`config.mk`:
```
export PLATFORM = asap7
export DESIGN_NAME = result_buffer_flat
export DESIGN_NICKNAME = d
export VERILOG_FILES = /design/src/rtl/result_buffer_if.sv /design/src/rtl/result_buffer.sv /design/src/flat_wrapper.sv
export SDC_FILE = /design/constraint.sdc
export NUM_CORES = 1
export LEC_CHECK = 0
export ABC_AREA = 1
export BUFFER_PORTS_ARGS = -buffer_cell BUFx2_ASAP7_75t_R
export CORE_UTILIZATION = 59
export CORNER = TC
export DETAILED_ROUTE_END_ITERATION = 7
export PLACE_DENSITY = 0.81
export SLEW_MARGIN = 20
export SYNTH_ARGS = -nofsm -noshare
export SYNTH_HDL_FRONTEND = slang
export SYNTH_SLANG_ARGS = --single-unit
export TNS_END_PERCENT = 50
```
`constraint.sdc`:
```
# times in ps, capacitances in fF
create_clock -name clock -period 370 [get_ports clock]
set_clock_uncertainty 15 [all_clocks]
set_input_delay 37 -clock clock [delete_from_list [all_inputs] [get_ports clock]]
set_output_delay 37 -clock clock [all_outputs]
set_load 0.5 [all_outputs]
```
`src/rtl/result_buffer_if.sv`:
```
// Result handshake between a functional unit, its result buffer
// and one arbiter station slot.
interface result_buffer_if #(
   parameter int SIZE = 32
);
   logic            in_valid;
   logic [SIZE-1:0] in_value;
   logic            in_ready;
   logic            station_ready;
   logic [SIZE-1:0] station_value;
   logic            station_is_asserting;

   modport slave (
      input  in_valid,
      input  in_value,
      input  station_is_asserting,
      output in_ready,
      output station_ready,
      output station_value
   );

   modport master (
      output in_valid,
      output in_value,
      output station_is_asserting,
      input  in_ready,
      input  station_ready,
      input  station_value
   );
endinterface

```
`src/rtl/result_buffer.sv`:
```
// Per-unit FIFO of completed results feeding one arbiter station slot.
// Define RESULT_BUFFER_BYPASS_EN for a zero-latency path when empty.
module result_buffer #(
   parameter int SIZE  = 32,
   parameter int DEPTH = 4
) (
   input  logic                       clock,
   input  logic                       reset,
   input  logic                       flush,
   result_buffer_if.slave             bus,
   output logic [$clog2(DEPTH+1)-1:0] occupancy
);
   localparam int PW = $clog2(DEPTH);
   localparam int CW = $clog2(DEPTH+1);

   logic [SIZE-1:0] mem [DEPTH];
   logic [PW-1:0]   rd;
   logic [PW-1:0]   wr;
   logic [CW-1:0]   count;

   logic empty;
   logic full;
   logic byp;
   logic push;
   logic pop;
   logic wr_en;
   logic rd_en;

   function automatic logic [PW-1:0] nxt(input logic [PW-1:0] p);
      return (p == PW'(DEPTH-1)) ? '0 : p + PW'(1);
   endfunction

   assign empty = (count == '0);
   assign full  = (count == CW'(DEPTH));

`ifdef RESULT_BUFFER_BYPASS_EN
   assign byp = empty && bus.in_valid && !flush;
`else
   assign byp = 1'b0;
`endif

   assign bus.in_ready      = !full && !flush;
   assign bus.station_ready = !empty || byp;
   assign occupancy         = count;

   always_comb begin
      bus.station_value = '0;
      if (byp)
         bus.station_value = bus.in_value;
      else if (!empty)
         bus.station_value = mem[rd];
   end

   assign push = bus.in_valid && bus.in_ready;
   assign pop  = bus.station_is_asserting && bus.station_ready;

   // A bypassed result that is granted is consumed without touching storage.
   assign wr_en = push && !(byp && bus.station_is_asserting);
   assign rd_en = pop && !empty;

   always_ff @(posedge clock) begin
      if (reset) begin
         rd    <= '0;
         wr    <= '0;
         count <= '0;
      end else if (flush) begin
         rd    <= '0;
         wr    <= '0;
         count <= '0;
      end else begin
         if (wr_en)
            wr <= nxt(wr);
         if (rd_en)
            rd <= nxt(rd);
         if (wr_en && !rd_en)
            count <= count + CW'(1);
         else if (rd_en && !wr_en)
            count <= count - CW'(1);
      end
   end

   always_ff @(posedge clock) begin
      if (!reset && wr_en)
         mem[wr] <= bus.in_value;
   end
endmodule

```
`src/flat_wrapper.sv`:
```
// flat-port wrapper written by rule: the top's interface ports become plain ports
module result_buffer_flat 
#(
   parameter int SIZE  = 32,
   parameter int DEPTH = 4
)
  (clock, reset, flush, occupancy, bus_in_valid, bus_in_value, bus_station_is_asserting, bus_in_ready, bus_station_ready, bus_station_value);
  result_buffer_if #(.SIZE(SIZE)) bus_i ();
  input  logic clock;
  input  logic reset;
  input  logic flush;
  output logic [$clog2(DEPTH+1)-1:0] occupancy;
  input wire logic [$bits(bus_i.in_valid)-1:0] bus_in_valid;
  input wire logic [$bits(bus_i.in_value)-1:0] bus_in_value;
  input wire logic [$bits(bus_i.station_is_asserting)-1:0] bus_station_is_asserting;
  output wire logic [$bits(bus_i.in_ready)-1:0] bus_in_ready;
  output wire logic [$bits(bus_i.station_ready)-1:0] bus_station_ready;
  output wire logic [$bits(bus_i.station_value)-1:0] bus_station_value;
  assign bus_i.in_valid = bus_in_valid;
  assign bus_i.in_value = bus_in_value;
  assign bus_i.station_is_asserting = bus_station_is_asserting;
  assign bus_in_ready = bus_i.in_ready;
  assign bus_station_ready = bus_i.station_ready;
  assign bus_station_value = bus_i.station_value;
  result_buffer #(.SIZE(SIZE), .DEPTH(DEPTH)) u_core (.clock(clock), .reset(reset), .flush(flush), .bus(bus_i), .occupancy(occupancy));
endmodule
```
==> impl_metrics.py, run 1 <==
metrics = {
    "run_status": {
        "status": "finished, final reports clean",
    },
    "setup_path": {
        "cp-end-kind": "output port",
        "critical_path_class": "reg2out",
        "arrival_ps": 311,
        "cp.required_ps": 318,
        "critPathLaunchType": "register",
        "worstPathMaxFanout": 17,
    },
    "yosys": {
        "yosys.cell_types.count": 23,
        "synth_warnings": 1,
        "syn-num-nets": 741,
        "synthAdderAreaFrac_pct": 0.217,
        "synthXorXnorAreaFrac_pct": 0,
        "synth_comb_area_leader": "compound AO/OA/AOI/OAI gates",
        "yosys.area.top_type": "DFFHQNx1",
        "synth_top_area_share_pct": 42.4,
        "yosys-top-cells-area": "DFFHQNx1 42%, AO21x1 18%, NAND2x1 9.9%, OA21x2 7.5%, NAND3x1 5.6%",
        "synth-simple-area-share_pct": 20.8,
        "synth_compound_area_share_pct": 30.6,
        "syn_area_sq_um": 94.2,
        "synth-seq-cells": 137,
        "syn_area_per_cell_sq_um": 0.134,
        "ys_seq_area_share_pct": 42.4,
        "syn_inst": 703,
    },
    "pwr": {
        "swShare_pct": 23.9,
        "p_clk_share_pct": 37.8,
        "power.internal_mw": 0.945,
        "p_sw_mw": 0.296,
        "power.leakage_nw": 107,
        "seqPwrFrac_pct": 44.4,
        "p_comb_share_pct": 17.8,
        "power.density_nw_per_um2": 11000,
        "vdd_drop_max_v": 0.00384,
    },
    "detailed_routing": {
        "first_pass_iters": 4,
        "wl_m2_um": 653,
        "dr_wl_m4_um": 164,
        "ant_nets": 0,
        "vias": 6830,
        "viasPerCell": 7.01,
        "drt_iter0_markers": 145,
        "drc_errors": 0,
        "finalWirelength_um": 1770,
        "wl_m3_um": 902,
        "avgRoutedWirePerCell_um": 1.82,
    },
    "placement": {
        "gp_congestion": 0.531,
        "dp_hpwl_um": 1080,
        "placed_cell_area_sq_um": 99.4,
        "port-buffer-count": 73,
        "dpl.cell_count": 832,
    },
    "clock_tree": {
        "cts_tree": "done",
        "htree_num_levels": 4,
        "cts_buffer_depth": 2,
        "cts_buffers": 17,
        "insertion_delay_ps": 83,
        "cts.sinks": 137,
        "cts_root_buffer": "BUFx4",
        "clkTransAtPathRegs_ps": 14,
        "postCtsSetupBuffers": 0,
    },
    "die": {
        "io_pins": 74,
        "rows": 46,
        "die_area_sq_um": 214,
        "fp.coreArea_sq_um": 156,
        "die_y_um": 14.6,
        "initial_core_util_pct": 60.3,
        "die_width_um": 14.6,
    },
    "sta": {
        "tightest_slew_ps": 267,
        "min_period_ps": 363,
        "max_slew_margin_pct": 16.5,
        "slew_viol_final": 0,
        "rsz0062_at_grt": "true",
        "min_period_over_period_pct": 98.0,
        "clock.fmax_mhz": 2760,
        "setup_viol": 0,
        "finalHoldViolCount": 0,
    },
    "hold_path": {
        "hp-class": "in2reg",
    },
    "final_layout": {
        "fin_nets": 908,
        "final_cell_mix": "192 x AO21x1, 187 x BUFx2, 134 x DFFHQNx1, 107 x NAND2x1, 69 x OA21x2",
        "utilization_pct": 72.6,
        "fill_cells": 715,
        "antenna_cells": 0,
        "regArea_sq_um": 40.0,
        "fin_cells": 975,
        "drive_gt1_share_pct": 36.0,
        "area_growth_pct": 20.4,
        "mostFrequentLayoutCell": "AO21x1",
        "fin_area_sq_um": 113,
        "multi_input_comb_area_sq_um": 48.6,
    },
    "global_routing": {
        "track_usage_pct": 10.4,
        "first_global_vias": 6640,
        "grtUsagem4_pct": 3.05,
        "gr-usage-m3_pct": 21.6,
        "grt_max_degree": 66,
        "grt_busiest_layer": "M2",
        "grt-ovfl-total": 0,
        "grt_pass1_wl_um": 2910,
        "gr-usage-m2_pct": 22.4,
    },
    "job": {
        "cap_violations": 0,
    },
}
[through the flow]
stage	TNS, ps	setup WS (ps)	total power, mW	hold slack (ps)
6_report	0	7.25	1.24	2.59
5_1_grt	-2.34	-1.08	1.27	0.0349
4_1_cts	0	2.59	1.24	0.0112
3_5_place_dp	0	41.1	0.765	48.2
3_3_place_gp	0	50.4	0.760	47.2
2_1_floorplan	0	38.4	0.723	30.2
[cell type report]
type,count,area share (%)
clock buffer,30,4.86
timing repair buffer,202,13.7
inverter,18,0.772
tap,92,2.37
sequential,137,35.3
clock inverter,2,0.129
multi-input combinational,494,42.9
[worst paths after layout]
kind                                     from                           to  slack [ps]  cells past startpoint
min                          bus_in_value[14]  u_core.mem[2][14]$_DFFE_PP_           3                      4
min reg2reg        u_core.mem[0][3]$_DFFE_PP_   u_core.mem[0][3]$_DFFE_PP_          48                      2
max          u_core.occupancy[0]$_SDFFE_PP0P_        bus_station_value[22]           7                      5
max reg2reg  u_core.occupancy[1]$_SDFFE_PP0P_   u_core.mem[0][2]$_DFFE_PP_          24                      8
[state kept, by name, indices dropped and copies added, names as in the netlist, named ones only]
signal            flops
u_core.mem          128
u_core.wr             2
u_core.occupancy      3
u_core.rd             2
[power by group through the flow]
stage          sequential, mW  combinational (mW)  clock, mW
2_1_floorplan           0.560               0.163          0
3_3_place_gp            0.563               0.197          0
3_5_place_dp            0.564               0.201          0
4_1_cts                 0.551               0.217      0.472
5_1_grt                 0.554               0.232      0.485
6_report                0.551               0.221      0.469
[cell usage after synthesis, drive strengths merged]
master and count:
AND2 1, AND3 2, AO21 192, AOI21 38, BUF 54, DFFHQN 137
FA 1, INV 18, NAND2 111, NAND3 33, NOR2 39, NOR3 1
OA21 69, OAI21 5, OR3 1, OR4 1
[layer usage]
metal	vias to the layer above	share of wire (%)
M4	58	9.2
M7	-	0
M6	0	0
M5	0	3.0
M2	3678	37
M1	2723	-
M3	371	51
[cell families (layout without fill, tap and decap cells)]
kind of cell	after synthesis	in the layout
AO/OA/AOI/OAI	304	304
flip-flops	137	137
adder cells (fa/ha/maj)	1	1
buffers and inverters	72	252
AND/OR/NAND/NOR	189	189
[worst max-delay path, cell delays in order (launching register included)]
cell	delay [ps]
DFFHQNx2	78
NAND2x2	27
NOR2x1	19
BUFx4	50
AOI21x1	25
BUFx2	23
[timing repair]
action | CTS | global route
pin swaps | 0 | 0
endpoints found under the hold margin | 137 | 34
gates resized for setup | 4 | 7
hold buffers | 90 | 21
setup endpoints to repair | 32 | 32
Power figures use the tool's default switching activity.
==> inputs of run 2 (changes only) <==
--- a/config.mk
+++ b/config.mk
@@ -6,7 +6,7 @@
 export NUM_CORES = 1
 export LEC_CHECK = 0
 export ABC_AREA = 1
-export BUFFER_PORTS_ARGS = -buffer_cell BUFx2_ASAP7_75t_R
+export BUFFER_PORTS_ARGS = -buffer_cell BUFx4_ASAP7_75t_R
 export CORE_UTILIZATION = 59
 export CORNER = TC
 export DETAILED_ROUTE_END_ITERATION = 7
==> run 2 against run 1 <==
Net effect: combinational power up 2%; largest power group unchanged; via count down 3.1%; count of clock-buffer cells in the layout down 2; sequential cell count unchanged; non-clock buffer count down 42; critical endpoint unchanged.
==> impl_metrics.py, run 2 (same netlist as run 1, synthesis figures left out) <==
metrics = {
    "pwr": {
        "seqPwrFrac_pct": 44.6,
        "p_comb_share_pct": 18.2,
        "p_sw_mw": 0.293,
        "swShare_pct": 23.7,
        "power.internal_mw": 0.942,
        "power.density_nw_per_um2": 11000,
        "power_mw": 1.24,
        "vdd_drop_max_v": 0.00383,
        "p_clk_share_pct": 37.2,
        "power.leakage_nw": 108,
    },
    "clock_tree": {
        "cts_buffers": 17,
        "cts_tree": "done",
        "cts.sinks": 137,
        "htree_num_levels": 4,
        "cts_buffer_depth": 2,
        "cts_root_buffer": "BUFx4",
        "clkTransAtPathRegs_ps": 14,
        "insertion_delay_ps": 83,
    },
    "global_routing": {
        "first_global_vias": 6518,
        "grt-ovfl-total": 0,
        "grt_max_degree": 66,
        "grt_pass1_wl_um": 2910,
        "track_usage_pct": 10.4,
    },
    "die": {
        "io_pins": 74,
        "fp.coreArea_sq_um": 156,
        "rows": 46,
        "initial_core_util_pct": 60.3,
        "die_area_sq_um": 214,
        "die_y_um": 14.6,
        "die_width_um": 14.6,
    },
    "setup_path": {
        "critPathLaunchType": "register",
        "cp-end-kind": "output port",
        "worstPathMaxFanout": 17,
        "critical_path_class": "reg2out",
        "cp.required_ps": 318,
        "slowest_stage": "DFFHQNx2",
        "critical_path.cell_chain": "NAND2x2 -> NOR2x1 -> BUFx4 -> AOI21x1 -> BUFx4",
        "arrival_ps": 309,
        "cp_slowest_stage_delay_ps": 76,
        "crit_top_cell": "BUFx4",
    },
    "final_layout": {
        "drive_gt1_share_pct": 32.9,
        "antenna_cells": 0,
        "utilization_pct": 72.0,
        "largest_register_ffs": 128,
        "top_register": "u_core.mem",
        "multi_input_comb_area_sq_um": 48.6,
        "mostFrequentLayoutCell": "AO21x1",
        "fin_nets": 866,
        "area_growth_pct": 19.5,
        "regArea_sq_um": 40.0,
        "final_cell_mix": "192 x AO21x1, 133 x DFFHQNx1, 107 x NAND2x1, 76 x BUFx4, 71 x BUFx2",
        "fill_cells": 727,
    },
    "sta": {
        "tightest_slew_ps": 234,
        "layout_setup_ws_ps": 8.90,
        "finalHoldViolCount": 0,
        "min_period_ps": 361,
        "fin_tns_setup_ps": 0,
        "min_period_over_period_pct": 97.6,
        "slew_viol_final": 0,
        "setup_viol": 0,
        "clock.fmax_mhz": 2770,
        "rsz0062_at_grt": "true",
        "fin_hold_ws_ps": 3.23,
        "max_slew_margin_pct": 26.8,
    },
    "detailed_routing": {
        "avgRoutedWirePerCell_um": 1.86,
        "vias": 6616,
        "first_pass_iters": 5,
        "finalWirelength_um": 1730,
        "drt_iter0_markers": 138,
        "ant_nets": 0,
        "viasPerCell": 7.10,
        "drc_errors": 0,
    },
    "run_status": {
        "status": "finished, final reports clean",
    },
    "placement": {
        "port-buffer-count": 73,
        "dp_hpwl_um": 1080,
        "gp_congestion": 0.538,
        "dp_slack_ps": 43.5,
    },
    "hold_path": {
        "hp-class": "in2reg",
    },
    "job": {
        "cap_violations": 0,
    },
}
run 2: cell types whose count changed in the layout (fill, tap and decap cells not counted), sizes merged:
cell and change:
BUF -44, INV +1
run 2: layout make-up:
type | instances | share of cell area, %
clock inverters | 3 | 0.194
multi-input cells | 494 | 43.2
inverters | 18 | 0.804
repair buffers | 160 | 13.2
well taps | 92 | 2.38
clock buffers | 28 | 4.69
flip-flops and latches | 137 | 35.6
run 2: path summary, 6_finish.rpt:
| check | startpoint | to | slack, ps | depth (start not counted) |
|---|---|---|---|---|
| hold reg to reg | u_core.mem[0][14]$_DFFE_PP_ | u_core.mem[0][14]$_DFFE_PP_ | 48 | 2 |
| hold / removal | bus_station_is_asserting | register | 3 | 4 |
| setup reg to reg | u_core.occupancy[0]$_SDFFE_PP0P_ | u_core.mem[1][24]$_DFFE_PP_ | 34 | 9 |
| setup / recovery | u_core.occupancy[1]$_SDFFE_PP0P_ | bus_station_value[22] | 9 | 5 |
run 2: power groups by stage:
stage	combinational, mW	clock, mW	sequential [mW]
floorplan	0.163	0	0.560
global placement	0.208	0	0.563
detailed placement	0.212	0	0.564
CTS	0.225	0.462	0.552
global route	0.236	0.476	0.554
finish	0.225	0.459	0.551
run 2: metal layers:
layer | up-vias | wire length (um) | global-route usage, %
M1 | 2638 | - | -
M2 | 3553 | 639 | 22.0
M3 | 361 | 880 | 21.9
M4 | 64 | 157 | 3.35
M5 | 0 | 57 | 3.26
M6 | 0 | 0 | 0
M7 | - | 0 | 0
run 2: critical path, delay by kind of cell (launching register included):
| kind | cells | cell delay (ps) |
|---|---|---|
| flip-flops | 1 | 75 |
| AND/OR/NAND/NOR | 2 | 42 |
| buffers and inverters | 2 | 76 |
| AO/OA/AOI/OAI | 1 | 25 |
run 2: timing repair:
item	4_1_cts	5_1_grt
setup buffers	0	2
gates cloned	0	0
hold buffers	68	0
setup endpoints to repair	32	32
endpoints found under the hold margin	136	0
gates resized for setup	6	11
run 2: through the flow:
stage / instance area [sq um] / instances
after floorplan: 94.2 / 703
after global placement: 102 / 831
after detailed placement: 102 / 831
after CTS: 112 / 930
after global routing: 112 / 932
final: 112 / 932
==> inputs of run 3 (changes only) <==
--- a/config.mk
+++ b/config.mk
@@ -5,7 +5,6 @@
 export SDC_FILE = /design/constraint.sdc
 export NUM_CORES = 1
 export LEC_CHECK = 0
-export ABC_AREA = 1
 export BUFFER_PORTS_ARGS = -buffer_cell BUFx4_ASAP7_75t_R
 export CORE_UTILIZATION = 59
 export CORNER = TC
==> run 3 against run 2 <==
Net effect: cell area down 2.4%; via count down 4.3%; die area down 1.5%; non-clock buffer count down 3; highest routed layer unchanged; fmax down 3.3%; count of clock-buffer cells in the layout down 1; sequential power up 3%; final cell count up 0.86%; the flow now finishes with violations (negative setup slack).
==> impl_metrics.py, run 3 <==
metrics = {
    "run_status": {
        "status": "finished with violations",
        "violations": "negative setup slack",
    },
    "die": {
        "die_area_sq_um": 211,
        "io_pins": 74,
        "die_y_um": 14.5,
        "die_width_um": 14.5,
        "initial_core_util_pct": 59.7,
        "rows": 46,
        "fp.coreArea_sq_um": 155,
    },
    "sta": {
        "layout_setup_ws_ps": -3.62,
        "min_period_over_period_pct": 101,
        "finalHoldViolCount": 0,
        "clock.fmax_mhz": 2680,
        "max_slew_margin_pct": 46.2,
        "setup_viol": 6,
        "slew_viol_final": 0,
        "rsz0062_at_grt": "true",
        "tightest_slew_ps": 172,
        "min_period_ps": 374,
    },
    "final_layout": {
        "largest_register_ffs": 128,
        "fin_area_sq_um": 110,
        "antenna_cells": 0,
        "multi_input_comb_area_sq_um": 43.9,
        "regArea_sq_um": 40.0,
        "fin_nets": 877,
        "top_register": "u_core.mem",
        "area_growth_pct": 18.7,
        "final_cell_mix": "135 x DFFHQNx1, 99 x NOR2x1, 97 x NAND2x1, 74 x BUFx4, 72 x INVx1",
        "drive_gt1_share_pct": 43.0,
        "fill_cells": 785,
        "fin_cells": 940,
        "mostFrequentLayoutCell": "DFFHQNx1",
    },
    "detailed_routing": {
        "dr_wl_m4_um": 161,
        "ant_nets": 0,
        "drc_errors": 0,
        "viasPerCell": 6.73,
        "wl_m3_um": 853,
        "drt_iter0_markers": 159,
        "finalWirelength_um": 1690,
        "avgRoutedWirePerCell_um": 1.80,
        "vias": 6329,
        "first_pass_iters": 4,
        "wl_m2_um": 635,
    },
    "yosys": {
        "yosys.area.top_type": "DFFHQNx1",
        "yosysMostFrequentCell": "DFFHQNx1",
        "yosys-top-cells-area": "DFFHQNx1 43%, NAND2x1 9.4%, NOR2x1 9.4%, OA211x2 8.2%, OA21x2 7.1%",
        "syn-num-nets": 752,
        "synth_common_cells": "137 x DFFHQNx1, 99 x NAND2x1, 99 x NOR2x1",
        "synth-seq-cells": 137,
        "yosys.cell_types.count": 27,
        "async_flop_share_pct": 0,
        "synth_warnings": 1,
        "syn_inst": 714,
        "syn_area_sq_um": 92.5,
        "syn_area_per_cell_sq_um": 0.130,
        "synthFlopType": "DFFHQNx1",
        "ys_seq_area_share_pct": 43.2,
        "synth_top_area_share_pct": 43.2,
    },
    "clock_tree": {
        "cts_root_buffer": "BUFx4",
        "clkTransAtPathRegs_ps": 14,
        "insertion_delay_ps": 82,
        "cts_buffer_depth": 2,
        "cts_buffers": 17,
        "htree_num_levels": 4,
        "cts.sinks": 137,
        "cts_tree": "done",
    },
    "global_routing": {
        "track_usage_pct": 9.59,
        "grt_pass1_wl_um": 2670,
        "first_global_vias": 6125,
        "grt_max_degree": 129,
        "grt-ovfl-total": 0,
    },
    "placement": {
        "dp_slack_ps": 30.4,
        "dpl.cell_count": 839,
        "placed_cell_area_sq_um": 98.4,
        "gp_congestion": 0.531,
        "port-buffer-count": 73,
        "dp_hpwl_um": 960,
    },
    "pwr": {
        "vdd_drop_max_v": 0.00351,
        "power.density_nw_per_um2": 11000,
        "power.leakage_nw": 109,
    },
    "setup_path": {
        "cp_slowest_stage_delay_ps": 85,
        "cp_top_family": "flip-flops",
        "critPathLaunchType": "register",
        "worstPathMaxFanout": 32,
        "critical_path.cell_chain": "BUFx24 -> OA211x2 -> OA21x2 -> BUFx4",
        "arrival_ps": 322,
        "slowest_stage": "DFFHQNx3",
        "worst-path-buf-inv": 2,
        "critical_path_class": "reg2out",
        "cp-end-kind": "output port",
        "cp.required_ps": 318,
    },
    "job": {
        "cap_violations": 0,
    },
    "hold_path": {
        "hp-class": "in2reg",
    },
}
## run 3: cell types whose count changed in the layout (fill, tap and decap cells not counted), sizes merged, moves of 8 or more
cell / delta
AND2: +8
AO21: -95
AOI21: -38
INV: +54
NAND2: -12
NAND3: -32
NOR2: +60
OA211: +65
## run 3: per-stage QoR
stage / setup TNS (ps) / total power, mW / util (%) / hold slack (ps)
final: -12.9 / 1.20 / 70.9 / 7.28
after global routing: -36.3 / 1.23 / 70.9 / 3.09
after CTS: 0 / 1.21 / 69.8 / 5.00
after detailed placement: 0 / 0.800 / 63.5 / 51.7
after global placement: 0 / 0.795 / 63.5 / 51.3
after floorplan: 0 / 0.752 / - / 30.2
## run 3: cells by family (layout without fill, tap and decap cells)
kind of cell	Yosys count	in the layout	synth area share, %
AO/OA/AOI/OAI	229	229	25.4
AND/OR/NAND/NOR	216	216	20.6
flip-flops	137	137	43.2
buffers and inverters	125	259	9.53
XOR/XNOR	6	6	1.04
adder cells (fa/ha/maj)	1	1	0.221
## run 3: area by class of cell
cell class | count | share of cell area, %
Clock buffer | 27 | 4.17
Inverter | 74 | 2.99
Clock inverter | 1 | 0.0664
Timing Repair Buffer | 157 | 14.0
Sequential cell | 137 | 36.4
Multi-Input combinational cell | 452 | 40.0
Tap cell | 92 | 2.44
## run 3: worst paths after layout
check	from	endpoint	slack [ps]	cells past startpoint
max	register	bus_station_value[15]	-4	4
min	bus_in_value[7]	u_core.mem[2][7]$_DFFE_PP_	7	4
max reg2reg	u_core.occupancy[1]$_SDFFE_PP0P_	u_core.mem[1][30]$_DFFE_PP_	18	6
min reg2reg	u_core.mem[1][26]$_DFFE_PP_	u_core.mem[1][26]$_DFFE_PP_	52	2
## run 3: repair_timing
action | CTS | global route
gates resized for setup | 5 | 11
setup buffers | 0 | 1
hold buffers | 67 | 0
hold endpoints to repair | 136 | 0
cloned | 0 | 5
pin swaps | 0 | 4
endpoints found under the setup margin | 32 | 32
## run 3: tightest hold or removal path, delay by kind of cell
kind / cells / cell delay (ps)
buf+inv: 3 / 59
compound gates: 1 / 21
## run 3: report_power, final
part | leakage, nW | internal (mW) | switching, mW
logic | 72.0 | 0.159 | 0.0779
registers | 30.2 | 0.523 | 0.0424
clock network | 6.61 | 0.244 | 0.158
total | 109 | 0.926 | 0.279
## run 3: per-layer routing
metal  track usage (%)  part of all wire (%)  vias up
M7                   0                     0        -
M6                   0                     0        0
M5                2.82                   2.4        0
M4                2.80                   9.5       55
M3                19.5                    50      349
M2                21.4                    38     3344
M1                   -                     -     2581
